==> config.mk <==
export PLATFORM = asap7
export DESIGN_NAME = alu_sweep_ctrl
export DESIGN_NICKNAME = d
export VERILOG_FILES = /design/src/rtl/alu_sweep_ctrl.sv
export SDC_FILE = /design/constraint.sdc
export NUM_CORES = 1
export LEC_CHECK = 0
export BUFFER_PORTS_ARGS = -buffer_cell BUFx4_ASAP7_75t_R
export CORE_MARGIN = 2
export CORE_UTILIZATION = 40
export CORNER = TC
export CTS_BUF_LIST = BUFx8_ASAP7_75t_R
export CTS_CLUSTER_SIZE = 20
export DETAILED_ROUTE_END_ITERATION = 6
export PLACE_DENSITY = 0.7
export SLEW_MARGIN = 20
export SYNTH_ARGS = -nofsm -noshare
export SYNTH_HDL_FRONTEND = slang
export SYNTH_SLANG_ARGS = --single-unit
==> constraint.sdc <==
# times in ps, capacitances in fF
create_clock -name clk -period 490 [get_ports clk]
set_input_delay 98 -clock clk [delete_from_list [all_inputs] [get_ports clk]]
set_output_delay 98 -clock clk [all_outputs]
set_load 0.5 [all_outputs]
==> src/rtl/alu_sweep_ctrl.sv <==
// ---------------------------------------------------------------------------
// alu_sweep_ctrl
//
// Purpose:
//   Steps the select lines of ALU_module through every combination of
//   operation, operand pair and result view. Each setting is held for DWELL
//   clock cycles, so a person watching the board has time to read it. A sweep
//   can be paused, single-stepped while paused, restarted at any time, and it
//   stops on the last combination.
//
//   The view order is: c_led_sw counts fastest (0..LAST_VIEW), then ab_sw
//   (0..7), then alu_op (0..7). The sweep finishes on 7/7/LAST_VIEW and does
//   not wrap back to 0.
//
// Parameters:
//   DWELL      clock cycles each setting is held (2 .. 2^26-1)
//   LAST_VIEW  highest c_led_sw value stepped through
//
// Ports:
//   clk       in   single clock, rising edge
//   rst_n     in   synchronous active-low reset
//   start     in   one-cycle pulse, begins or restarts a sweep
//   pause     in   level, freezes the sweep while high
//   step      in   one-cycle pulse, advances one view while paused
//   alu_op    out  [2:0] operation select to ALU_module
//   ab_sw     out  [2:0] operand-pair select to ALU_module
//   c_led_sw  out  [2:0] result-view select to ALU_module
//   busy      out  high while sweeping or paused
//   done      out  high once the sweep has finished
//
// All outputs come straight from flip-flops.
// ---------------------------------------------------------------------------
module alu_sweep_ctrl #(
    parameter int DWELL     = 25000000,
    parameter int LAST_VIEW = 4
) (
    input  logic       clk,
    input  logic       rst_n,
    input  logic       start,
    input  logic       pause,
    input  logic       step,
    output logic [2:0] alu_op,
    output logic [2:0] ab_sw,
    output logic [2:0] c_led_sw,
    output logic       busy,
    output logic       done
);

    // DWELL is at least 2, so this width is always at least one bit and
    // holds DWELL-1 exactly without overflow.
    localparam int                CNT_W     = $clog2(DWELL);
    localparam logic [CNT_W-1:0]  CNT_LAST  = CNT_W'(DWELL - 1);
    localparam logic [2:0]        VIEW_LAST = 3'(LAST_VIEW);

    typedef enum logic [1:0] {
        IDLE,
        RUN,
        HOLD,
        DONE
    } state_t;

    state_t           state;
    state_t           state_nxt;
    logic [CNT_W-1:0] dwell_cnt;
    logic [CNT_W-1:0] dwell_nxt;
    logic [2:0]       alu_nxt;
    logic [2:0]       ab_nxt;
    logic [2:0]       c_nxt;
    logic             busy_nxt;
    logic             done_nxt;

    logic [2:0]       adv_alu;
    logic [2:0]       adv_ab;
    logic [2:0]       adv_c;
    logic             adv_final;
    logic             dwell_end;

    // Works out what the selects would become if the sweep moved on by one
    // view right now. adv_final flags the last combination: moving on from
    // there ends the sweep instead of wrapping.
    always_comb begin
        adv_final = (alu_op == 3'd7) && (ab_sw == 3'd7) && (c_led_sw == VIEW_LAST);
        adv_alu   = alu_op;
        adv_ab    = ab_sw;
        adv_c     = c_led_sw + 3'd1;
        if (c_led_sw == VIEW_LAST) begin
            adv_c  = 3'd0;
            adv_ab = ab_sw + 3'd1;
            if (ab_sw == 3'd7) begin
                adv_alu = alu_op + 3'd1;
            end
        end
    end

    // Next-state and next-output logic. Everything holds its value unless
    // something below changes it. start overrides all other inputs in every
    // state. In RUN with pause high, the dwell counter stops. If that cycle
    // is also the last dwell cycle, the view still advances on the same edge
    // before the sweep drops into HOLD. Leaving HOLD keeps the frozen count,
    // so the dwell that was interrupted continues where it stopped. A step in
    // HOLD starts a fresh dwell for the new view.
    always_comb begin
        state_nxt = state;
        dwell_nxt = dwell_cnt;
        alu_nxt   = alu_op;
        ab_nxt    = ab_sw;
        c_nxt     = c_led_sw;
        dwell_end = (dwell_cnt == CNT_LAST);

        if (start) begin
            state_nxt = RUN;
            dwell_nxt = '0;
            alu_nxt   = 3'd0;
            ab_nxt    = 3'd0;
            c_nxt     = 3'd0;
        end else begin
            case (state)
                RUN: begin
                    if (dwell_end) begin
                        dwell_nxt = '0;
                        if (adv_final) begin
                            state_nxt = DONE;
                        end else begin
                            alu_nxt = adv_alu;
                            ab_nxt  = adv_ab;
                            c_nxt   = adv_c;
                        end
                    end else if (!pause) begin
                        dwell_nxt = dwell_cnt + 1'b1;
                    end
                    if (pause && !(dwell_end && adv_final)) begin
                        state_nxt = HOLD;
                    end
                end
                HOLD: begin
                    if (!pause) begin
                        state_nxt = RUN;
                    end else if (step) begin
                        dwell_nxt = '0;
                        if (adv_final) begin
                            state_nxt = DONE;
                        end else begin
                            alu_nxt = adv_alu;
                            ab_nxt  = adv_ab;
                            c_nxt   = adv_c;
                        end
                    end
                end
                default: begin
                end
            endcase
        end

        busy_nxt = (state_nxt == RUN) || (state_nxt == HOLD);
        done_nxt = (state_nxt == DONE);
    end

    // State, counter and output registers. busy and done are registered from
    // the next state, so they change on the same edge as the state.
    always_ff @(posedge clk) begin
        if (!rst_n) begin
            state     <= IDLE;
            dwell_cnt <= '0;
            alu_op    <= 3'd0;
            ab_sw     <= 3'd0;
            c_led_sw  <= 3'd0;
            busy      <= 1'b0;
            done      <= 1'b0;
        end else begin
            state     <= state_nxt;
            dwell_cnt <= dwell_nxt;
            alu_op    <= alu_nxt;
            ab_sw     <= ab_nxt;
            c_led_sw  <= c_nxt;
            busy      <= busy_nxt;
            done      <= done_nxt;
        end
    end

endmodule

==> flow_metrics.env, run 1 <==
export IMPL_status="complete, no violations"
export IMPL_skew_ps=2.03
export IMPL_p_leak_nw=31.3
export IMPL_setup_violations=0
export IMPL_hold_viol_final=0
export IMPL_netlist_cell_type_count=32
export IMPL_cts_setup_buffers=0
export IMPL_synth_fa_ha_area_share_pct=0
export IMPL_m4_length_um=30
export IMPL_cp_slowest_stage_delay_ps=71
export IMPL_ys_ff_latch=38
export IMPL_drt_vias_per_instance=6.63
export IMPL_critPathMaxFanout=9
export IMPL_place_congestion=0.538
export IMPL_hold_ws_ps=57.5
export IMPL_cp_slowest_cell="DFFHQNx1"
export IMPL_end_kind="register"
export IMPL_max_freq_mhz=2710
export IMPL_drt_initial_drc_count=56
export IMPL_required_ps=534
export IMPL_wirelength_m2_um=210
export IMPL_ys_async_sr_fraction_pct=0
export IMPL_synth_comb_area_leader="simple AND/OR/NAND/NOR gates"
export IMPL_synth_compound_area_share_pct=21.6
export IMPL_ctsHoldBuffers=0
export IMPL_grt_max_degree=13
export IMPL_place_ws_ps=97.1
export IMPL_postPlaceCellArea_um2=32.6
export IMPL_io_pins=16
export IMPL_grt_usage_pct=3.86
export IMPL_drt_wl_total_um=500
export IMPL_core_um2=71.4
export IMPL_cts_resized=0
export IMPL_crit_chain="OR5x1, OR3x1, AO211x2, OR4x1, OR3x1, XNOR2x1, AND2x4"
export IMPL_drv_cap=0
export IMPL_grt_ovfl_total=0
export IMPL_synth_xor_area_share_pct=3.88
export IMPL_rows=31
export IMPL_clk_latency_ps=47
export IMPL_grt_pass1_vias=1929
export IMPL_worst_pin_slew_ps=77.7
export IMPL_postSynthCellCount=231
export IMPL_crit_type="register to register"
export IMPL_path_delay_family="simple AND/OR/NAND/NOR gates"
export IMPL_n_antenna_cell=0
export IMPL_drc_errors=0
export IMPL_hpwl_um=385
export IMPL_fp_dieW_um=12.6
export IMPL_start_util_pct=41.6
export IMPL_drtPass1Iterations=2
export IMPL_yosysSeqAreaShare_pct=37.3
export IMPL_tns_ps=0
export IMPL_fill_cells=369
export IMPL_stdcell_area_um2=33.6
export IMPL_worst_ep_arrival_time_ps=413
export IMPL_root_buffer="BUFx8"
export IMPL_fin_crit_ps=369
export IMPL_drive_gt1_share_pct=31.5
export IMPL_syn_area_um2=29.7
export IMPL_io_buffers=15
export IMPL_synthToLayoutAreaGrowth_pct=13.0
export IMPL_min_path_type="register to register"
export IMPL_numCtsBuffers=5
export IMPL_finalNetCount=253
export IMPL_ir_worst_vdd_mv=1.45
export IMPL_power_density_nw_per_um2=4960
export IMPL_maxSlewHeadroom_pct=75.7
export IMPL_cp_start_kind="register"
export IMPL_ys_flop_type="DFFHQNx1"
export IMPL_die_area_um2=159
export IMPL_report_power_total_mw=0.166
export IMPL_crit_path_frequent_cell="OR3x1"
export IMPL_drv_slew=0
export IMPL_cts_buffer_depth=2
export IMPL_vias=2055
export IMPL_dieHeight_um=12.6
export IMPL_fin_crit_sh_pct=75.4
export IMPL_cts_tree="done"
export IMPL_cts_sinks=38
export IMPL_grt_setup_unrepaired="false"
export IMPL_syn_nets=236
export IMPL_critical_path_n_buffers_inverters=0
export IMPL_yosysWarnings=1
export IMPL_avgSynthCellArea_um2=0.129
export IMPL_grt_pass1_wl_um=839
export IMPL_clkSlewWorstSetupHoldPaths_ps=15
export IMPL_wl_per_cell_um=1.61
export IMPL_postRouteAntennaNets=0
export IMPL_htreeDepth=2
export IMPL_m3WireLength_um=248
export IMPL_fin_ws_ps=121
export IMPL_synth_simple_area_share_pct=32.1
[cell families (layout without fill, tap and decap cells)]
| kind of cell | count (synthesis) | count (layout) |
|---|---|---|
| compound gates | 58 | 58 |
| flops | 38 | 38 |
| buf+inv | 28 | 45 |
| simple gates | 100 | 100 |
| xor+xnor | 7 | 7 |
[cell usage after synthesis, types with 4 or more instances]
cell | number | area [um^2]
DFFHQNx1 | 38 | 11.1
INVx1 | 21 | 0.919
OAI21x1 | 17 | 1.98
OR3x1 | 16 | 1.40
AND2x2 | 14 | 1.22
NAND2x1 | 14 | 1.22
AND3x1 | 13 | 1.14
OA21x2 | 13 | 1.33
AO21x1 | 11 | 0.962
OA211x2 | 11 | 1.28
OR4x1 | 10 | 1.02
NOR2x1 | 9 | 0.787
OR2x2 | 9 | 0.787
AND4x1 | 4 | 0.408
[power breakdown]
part / switching (mW) / internal [mW] / leakage, nW
Sequential: 0.000560 / 0.0927 / 8.33
Clock: 0.0295 / 0.0355 / 1.24
Combinational: 0.00471 / 0.00353 / 21.7
[through the flow]
step | cells | utilization, %
floorplan | 231 | -
global placement | 303 | 45.7
detailed placement | 303 | 45.7
CTS | 310 | 47.0
global route | 310 | 47.0
finish | 310 | 47.0
[flip-flops by register name (all words and copies together), names as in the netlist]
register,cells
busy,1
alu_op,3
state,2
c_led_sw,3
ab_sw,3
done,1
dwell_cnt,25
[final cells by class]
| type | count | area, um^2 | share of cell area, % |
|---|---|---|---|
| inverters | 23 | 1.05 | 3.13 |
| well taps | 62 | 1.81 | 5.39 |
| clock inverters | 2 | 0.0875 | 0.261 |
| multi-input cells | 165 | 17.1 | 51.0 |
| clock buffers | 5 | 0.875 | 2.61 |
| flip-flops and latches | 38 | 11.1 | 33.0 |
| repair buffers | 15 | 1.53 | 4.56 |
[metal layers]
layer | track usage [%] | share of wire, % | vias up
M6 | 0 | 0 | 0
M3 | 7.57 | 50 | 73
M4 | 1.28 | 6.0 | 21
M7 | 0 | 0 | -
M5 | 1.03 | 2.0 | 0
M1 | - | - | 840
M2 | 8.83 | 42 | 1121
[final timing paths]
kind,from,endpoint,slack [ps],cells after the start
min,alu_op[2]$_SDFFE_PP0P_,alu_op[2]$_SDFFE_PP0P_,58,1
min reg2reg,alu_op[2]$_SDFFE_PP0P_,alu_op[2]$_SDFFE_PP0P_,58,1
max reg2reg,dwell_cnt[0]$_SDFFE_PP0P_,dwell_cnt[24]$_SDFFE_PP0P_,121,7
max,dwell_cnt[0]$_SDFFE_PP0P_,dwell_cnt[24]$_SDFFE_PP0P_,121,7
[placed cells by master (no fill, tap or decap), types with 2 or more instances in the layout]
cell      count
NOR2x1        9
OR5x1         3
AO21x1       11
AND2x2       14
OR2x2         9
XNOR2x1       2
OA211x2      11
NAND3x1       3
INVx1        23
XNOR2x2       2
AND4x1        4
AOI21x1       2
AND3x1       13
OR4x1        10
OR3x1        16
DFFHQNx1     38
BUFx4        15
NAND2x1      14
NOR3x1        3
BUFx8         5
XOR2x2        3
OA21x2       13
OAI21x1      17
[worst reg2reg max path: stages (launching register included)]
cell and delay [ps]:
DFFHQNx1 71, OR5x1 63, OR3x1 40, AO211x2 33
OR4x1 69, OR3x1 46, XNOR2x1 25, AND2x4 19
Power figures use the tool's default switching activity.
==> inputs of run 2 (changes only) <==
- PLACE_DENSITY: 0.7 -> 0.72
- clock period: 490 -> 300 ps (I/O delays scaled with it)
==> run 2 against run 1 <==
Against the previous run:
- the flow now finishes with violations (negative setup slack)
- worst setup slack got worse by 130 ps
- fmax increased by 20%
- clock skew increased by 1.2 ps
- via count increased by 13%
- utilization increased by 8.2 points
- combinational power increased by 120%
- final cell count increased by 20%
- critical path type unchanged
- largest cell class unchanged
- highest routed layer unchanged
==> flow_metrics.env, run 2 (synthesized netlist as in run 1, its figures left out) <==
export IMPL_rows=31
export IMPL_synthToLayoutAreaGrowth_pct=32.8
export IMPL_drt_vias_per_instance=6.20
export IMPL_required_ps=336
export IMPL_final_util_pct=55.2
export IMPL_crit_path_frequent_cell="OR4x1"
export IMPL_worst_ep_arrival_time_ps=344
export IMPL_crit_chain="OR4x1, NOR3x1, NAND3x1, OA211x2, OR4x1, XOR2x2, AND2x2"
export IMPL_critical_path_n_buffers_inverters=0
export IMPL_hpwl_um=455
export IMPL_io_buffers=15
export IMPL_status="finished, violations left"
export IMPL_grt_usage_pct=4.40
export IMPL_combPwrFrac_pct=6.3
export IMPL_p_switching_mw=0.0608
export IMPL_grt_max_degree=12
export IMPL_grt_setup_unrepaired="true"
export IMPL_p_leak_nw=44.1
export IMPL_root_buffer="BUFx8"
export IMPL_place_congestion=0.537
export IMPL_switching_share_pct=20.9
export IMPL_min_delay_start="rst_n"
export IMPL_drv_slew=0
export IMPL_drt_initial_drc_count=33
export IMPL_fp_dieW_um=12.6
export IMPL_fin_crit_sh_pct=103
export IMPL_min_to="state[0]$_SDFF_PN0_"
export IMPL_reg2reg_slack_ps=-8
export IMPL_rr_startpoint="dwell_cnt[2]$_SDFFE_PP0P_"
export IMPL_cts_sinks=38
export IMPL_cts_tree="done"
export IMPL_drv_cap=0
export IMPL_fin_crit_ps=308
export IMPL_largest_register_ffs=25
export IMPL_drive_gt1_share_pct=46.6
export IMPL_die_area_um2=159
export IMPL_drc_errors=0
export IMPL_wl_per_cell_um=1.52
export IMPL_hold_viol_final=0
export IMPL_dieHeight_um=12.6
export IMPL_rr_worst_depth=7
export IMPL_cp_slowest_stage_delay_ps=61
export IMPL_htreeDepth=2
export IMPL_clk_latency_ps=48
export IMPL_crit_type="register to register"
export IMPL_skew_ps=3.23
export IMPL_critPathMaxFanout=6
export IMPL_p_seq_share_pct=52.2
export IMPL_cts_buffer_depth=2
export IMPL_violations="negative setup slack"
export IMPL_max_freq_mhz=3250
export IMPL_maxSlewHeadroom_pct=79.2
export IMPL_hold_depth=2
export IMPL_power_density_nw_per_um2=7360
export IMPL_cp_slowest_cell="DFFHQNx1"
export IMPL_grt_pass1_wl_um=947
export IMPL_setup_violations=8
export IMPL_grt_pass1_vias=2152
export IMPL_io_pins=16
export IMPL_vias=2313
export IMPL_finalNetCount=315
export IMPL_p_int_mw=0.229
export IMPL_start_util_pct=41.6
export IMPL_cp_start_kind="register"
export IMPL_r2r_end="dwell_cnt[11]$_SDFFE_PP0P_"
export IMPL_clockPowerShare_pct=41.5
export IMPL_postRouteAntennaNets=0
export IMPL_min_path_type="input port to register"
export IMPL_place_ws_ps=-15.0
export IMPL_numCtsBuffers=5
export IMPL_path_delay_family="simple AND/OR/NAND/NOR gates"
export IMPL_core_um2=71.4
export IMPL_drt_wl_total_um=568
export IMPL_clkSlewWorstSetupHoldPaths_ps=16
export IMPL_ir_worst_vdd_mv=2.67
export IMPL_fin_ws_ps=-7.56
export IMPL_drtPass1Iterations=3
export IMPL_layout_commonest_cell="BUFx3"
export IMPL_n_antenna_cell=0
export IMPL_largest_register="dwell_cnt"
export IMPL_ctsHoldBuffers=0
export IMPL_layout_common_cells="BUFx3, DFFHQNx1, INVx1"
export IMPL_end_kind="register"
export IMPL_worst_pin_slew_ps=66.4
export IMPL_grt_ovfl_total=0
==> run 2: power by group through the flow <==
stage                     Sequential [mW]  Combinational, mW  Clock [mW]
after floorplan                     0.157             0.0111           0
after global placement              0.156             0.0177           0
after detailed placement            0.156             0.0179           0
after CTS                           0.152             0.0183       0.122
after global routing                0.151             0.0191       0.127
final                               0.151             0.0183       0.120
==> run 2: how the worst max path moves through the flow <==
stage / start / end / slack, ps / depth (start not counted)
finish: dwell_cnt[2]$_SDFFE_PP0P_ / dwell_cnt[11]$_SDFFE_PP0P_ / -8 / 7
CTS: dwell_cnt[2]$_SDFFE_PP0P_ / c_led_sw[1]$_SDFFE_PP0P_ / -5 / 7
global placement: pause / dwell_cnt[11]$_SDFFE_PP0P_ / -11 / 7
global route: dwell_cnt[2]$_SDFFE_PP0P_ / c_led_sw[1]$_SDFFE_PP0P_ / -13 / 7
floorplan: dwell_cnt[0]$_SDFFE_PP0P_ / dwell_cnt[24]$_SDFFE_PP0P_ / -40 / 8
detailed placement: dwell_cnt[0]$_SDFFE_PP0P_ / dwell_cnt[3]$_SDFFE_PP0P_ / -15 / 7
==> run 2: through the flow <==
step | total power, mW | setup TNS [ps] | std cells | hold slack (ps) | instance area [um^2]
after floorplan | 0.168 | -489 | 231 | 54.7 | 29.8
after detailed placement | 0.174 | -96.4 | 356 | 57.5 | 37.3
final | 0.290 | -36.1 | 373 | 39.2 | 39.5
after CTS | 0.292 | -13.8 | 368 | 38.5 | 38.8
after global routing | 0.297 | -107 | 373 | 37.9 | 39.5
after global placement | 0.174 | -56.3 | 356 | 56.1 | 37.3
==> run 2: per-layer routing <==
metal / vias up / wire (um) / track usage, %
M1: 965 / - / -
M2: 1234 / 233 / 9.50
M3: 100 / 280 / 8.89
M4: 14 / 35 / 1.15
M5: 0 / 18 / 1.73
M6: 0 / 0 / 0
M7: - / 0 / 0
==> run 2: what timing repair did <==
action,4_1_cts,5_1_grt
gates cloned,0,0
pin swaps,11,12
setup buffers,4,5
endpoints found under the setup margin,17,22
resized for setup,1,3
==> run 2: cell type report <==
| class | instances | area [um^2] |
|---|---|---|
| clock buffers | 6 | 1.05 |
| clock inverters | 2 | 0.102 |
| fillers | 385 | 32.0 |
| inverters | 23 | 1.05 |
| multi-input cells | 165 | 17.3 |
| flip-flops and latches | 38 | 11.1 |
| well taps | 62 | 1.81 |
| repair buffers | 77 | 7.07 |
==> run 2: worst reg2reg max path, stage delays in order, from the launching register on <==
cell	delay, ps
DFFHQNx1	61
OR4x1	51
NOR3x1	23
NAND3x1	15
OA211x2	42
OR4x1	47
XOR2x2	37
AND2x2	19
==> inputs of run 3 (changes only) <==
- SETUP_SLACK_MARGIN: not set -> 2.0
==> run 3 against run 2 <==
Against the previous run:
- the run still ends with negative setup slack unresolved
- design area decreased by 0.70%
- die area unchanged
- fmax increased by 0.50%
- critical endpoint is now c_led_sw[1]$_SDFFE_PP0P_
==> flow_metrics.env, run 3 (synthesized netlist as in run 1, its figures left out) <==
export IMPL_layout_common_cells="BUFx3, DFFHQNx1, INVx1"
export IMPL_fp_dieW_um=12.6
export IMPL_ctsHoldBuffers=0
export IMPL_grt_ovfl_total=0
export IMPL_start_util_pct=41.6
export IMPL_cp_start_kind="register"
export IMPL_finalNetCount=313
export IMPL_maxSlewHeadroom_pct=83.6
export IMPL_drv_slew=0
export IMPL_required_ps=344
export IMPL_clockPowerShare_pct=38.6
export IMPL_grt_max_degree=12
export IMPL_place_congestion=0.545
export IMPL_drt_initial_drc_count=51
export IMPL_hold_viol_final=0
export IMPL_synthToLayoutAreaGrowth_pct=31.8
export IMPL_fin_crit_ps=306
export IMPL_grt_setup_unrepaired="true"
export IMPL_skew_ps=2.71
export IMPL_ir_worst_vdd_mv=2.45
export IMPL_max_freq_mhz=3270
export IMPL_fin_ws_ps=-6.03
export IMPL_combPwrFrac_pct=6.5
export IMPL_p_seq_share_pct=54.9
export IMPL_grt_usage_pct=4.42
export IMPL_hpwl_um=448
export IMPL_io_buffers=15
export IMPL_wl_per_cell_um=1.52
export IMPL_place_inst=357
export IMPL_clk_latency_ps=48
export IMPL_htreeDepth=2
export IMPL_status="finished, violations left"
export IMPL_critPathMaxFanout=4
export IMPL_p_switching_mw=0.0584
export IMPL_setup_violations=10
export IMPL_n_antenna_cell=0
export IMPL_drt_vias_per_instance=6.19
export IMPL_fin_crit_sh_pct=102
export IMPL_path_delay_family="simple AND/OR/NAND/NOR gates"
export IMPL_largest_register="dwell_cnt"
export IMPL_grt_pass1_vias=2224
export IMPL_switching_share_pct=21.1
export IMPL_cp_slowest_cell="DFFHQNx1"
export IMPL_fill_cells=368
export IMPL_cp_slowest_stage_delay_ps=58
export IMPL_crit_chain="OR4x1, OR3x1, OR2x2, OR3x1, AO21x2, OA211x2, OR2x2"
export IMPL_end_kind="register"
export IMPL_layout_commonest_cell="BUFx3"
export IMPL_critical_path_n_buffers_inverters=0
export IMPL_worst_pin_slew_ps=52.4
export IMPL_grt_pass1_wl_um=967
export IMPL_cts_buffer_depth=2
export IMPL_largest_register_ffs=25
export IMPL_clkSlewWorstSetupHoldPaths_ps=16
export IMPL_rows=31
export IMPL_drtPass1Iterations=4
export IMPL_drt_wl_total_um=562
export IMPL_drive_gt1_share_pct=45.8
export IMPL_crit_type="register to register"
export IMPL_core_um2=71.4
export IMPL_violations="negative setup slack"
export IMPL_die_area_um2=159
export IMPL_numCtsBuffers=5
export IMPL_dieHeight_um=12.6
export IMPL_p_int_mw=0.218
export IMPL_root_buffer="BUFx8"
export IMPL_min_path_type="input port to register"
export IMPL_final_cells=370
export IMPL_cts_sinks=38
export IMPL_cts_tree="done"
export IMPL_tns_ps=-27.8
export IMPL_vias=2290
export IMPL_worst_ep_arrival_time_ps=350
export IMPL_drv_cap=0
export IMPL_io_pins=16
export IMPL_postRouteAntennaNets=0
export IMPL_power_density_nw_per_um2=7060
export IMPL_final_util_pct=54.9
export IMPL_drc_errors=0
export IMPL_p_leak_nw=43.7
## run 3: cell count changes in the layout (fill, tap and decap cells not counted)
cell   change
BUFx3      -2
OR2x2      -1
INVx1      +1
OR2x6      +1
INVx2      -1
BUFx8      -1
## run 3: routing by layer
layer	GRT usage, %	wire (um)
M3	9.28	287
M7	0	0
M5	1.31	15
M6	0	0
M4	1.23	26
M2	9.49	231
## run 3: worst paths after layout
| path | from | end | slack (ps) | cells past startpoint |
|---|---|---|---|---|
| setup / recovery | dwell_cnt[0]$_SDFFE_PP0P_ | c_led_sw[1]$_SDFFE_PP0P_ | -6 | 7 |
| hold / removal | rst_n | busy$_SDFF_PN0_ | 39 | 2 |
| setup reg to reg | dwell_cnt[0]$_SDFFE_PP0P_ | c_led_sw[1]$_SDFFE_PP0P_ | -6 | 7 |
| hold reg to reg | dwell_cnt[7]$_SDFFE_PP0P_ | dwell_cnt[7]$_SDFFE_PP0P_ | 56 | 1 |
## run 3: final cells by class
cell class                      instances  area [um^2]  area share (%)
Clock inverter                          2       0.0875           0.223
Tap cell                               62         1.81            4.61
Multi-Input combinational cell        165         17.4            44.4
Inverter                               23         1.05            2.68
Clock buffer                            5        0.875            2.23
Sequential cell                        38         11.1            28.3
Timing Repair Buffer                   75         6.90            17.6
## run 3: stage by stage
step | hold WS (ps) | instance area (um^2) | setup slack, ps | power, mW
after floorplan | 54.7 | 29.8 | -40.0 | 0.168
after global placement | 55.5 | 37.3 | -10.5 | 0.174
after detailed placement | 55.4 | 37.3 | -16.6 | 0.174
after CTS | 39.3 | 38.8 | -6.99 | 0.277
after global routing | 39.3 | 39.2 | -12.7 | 0.283
final | 39.2 | 39.2 | -6.03 | 0.277
## run 3: power groups by stage
stage          Clock (mW)  Sequential (mW)  Combinational, mW
2_1_floorplan           0            0.157             0.0112
3_3_place_gp            0            0.156             0.0177
3_5_place_dp            0            0.156             0.0178
4_1_cts             0.108            0.152             0.0179
5_1_grt             0.113            0.152             0.0189
6_report            0.107            0.152             0.0180
## run 3: timing repair
item	CTS	global route
setup buffers	3	3
gates resized for setup	4	2
pin swaps	19	9
setup endpoints to repair	19	28
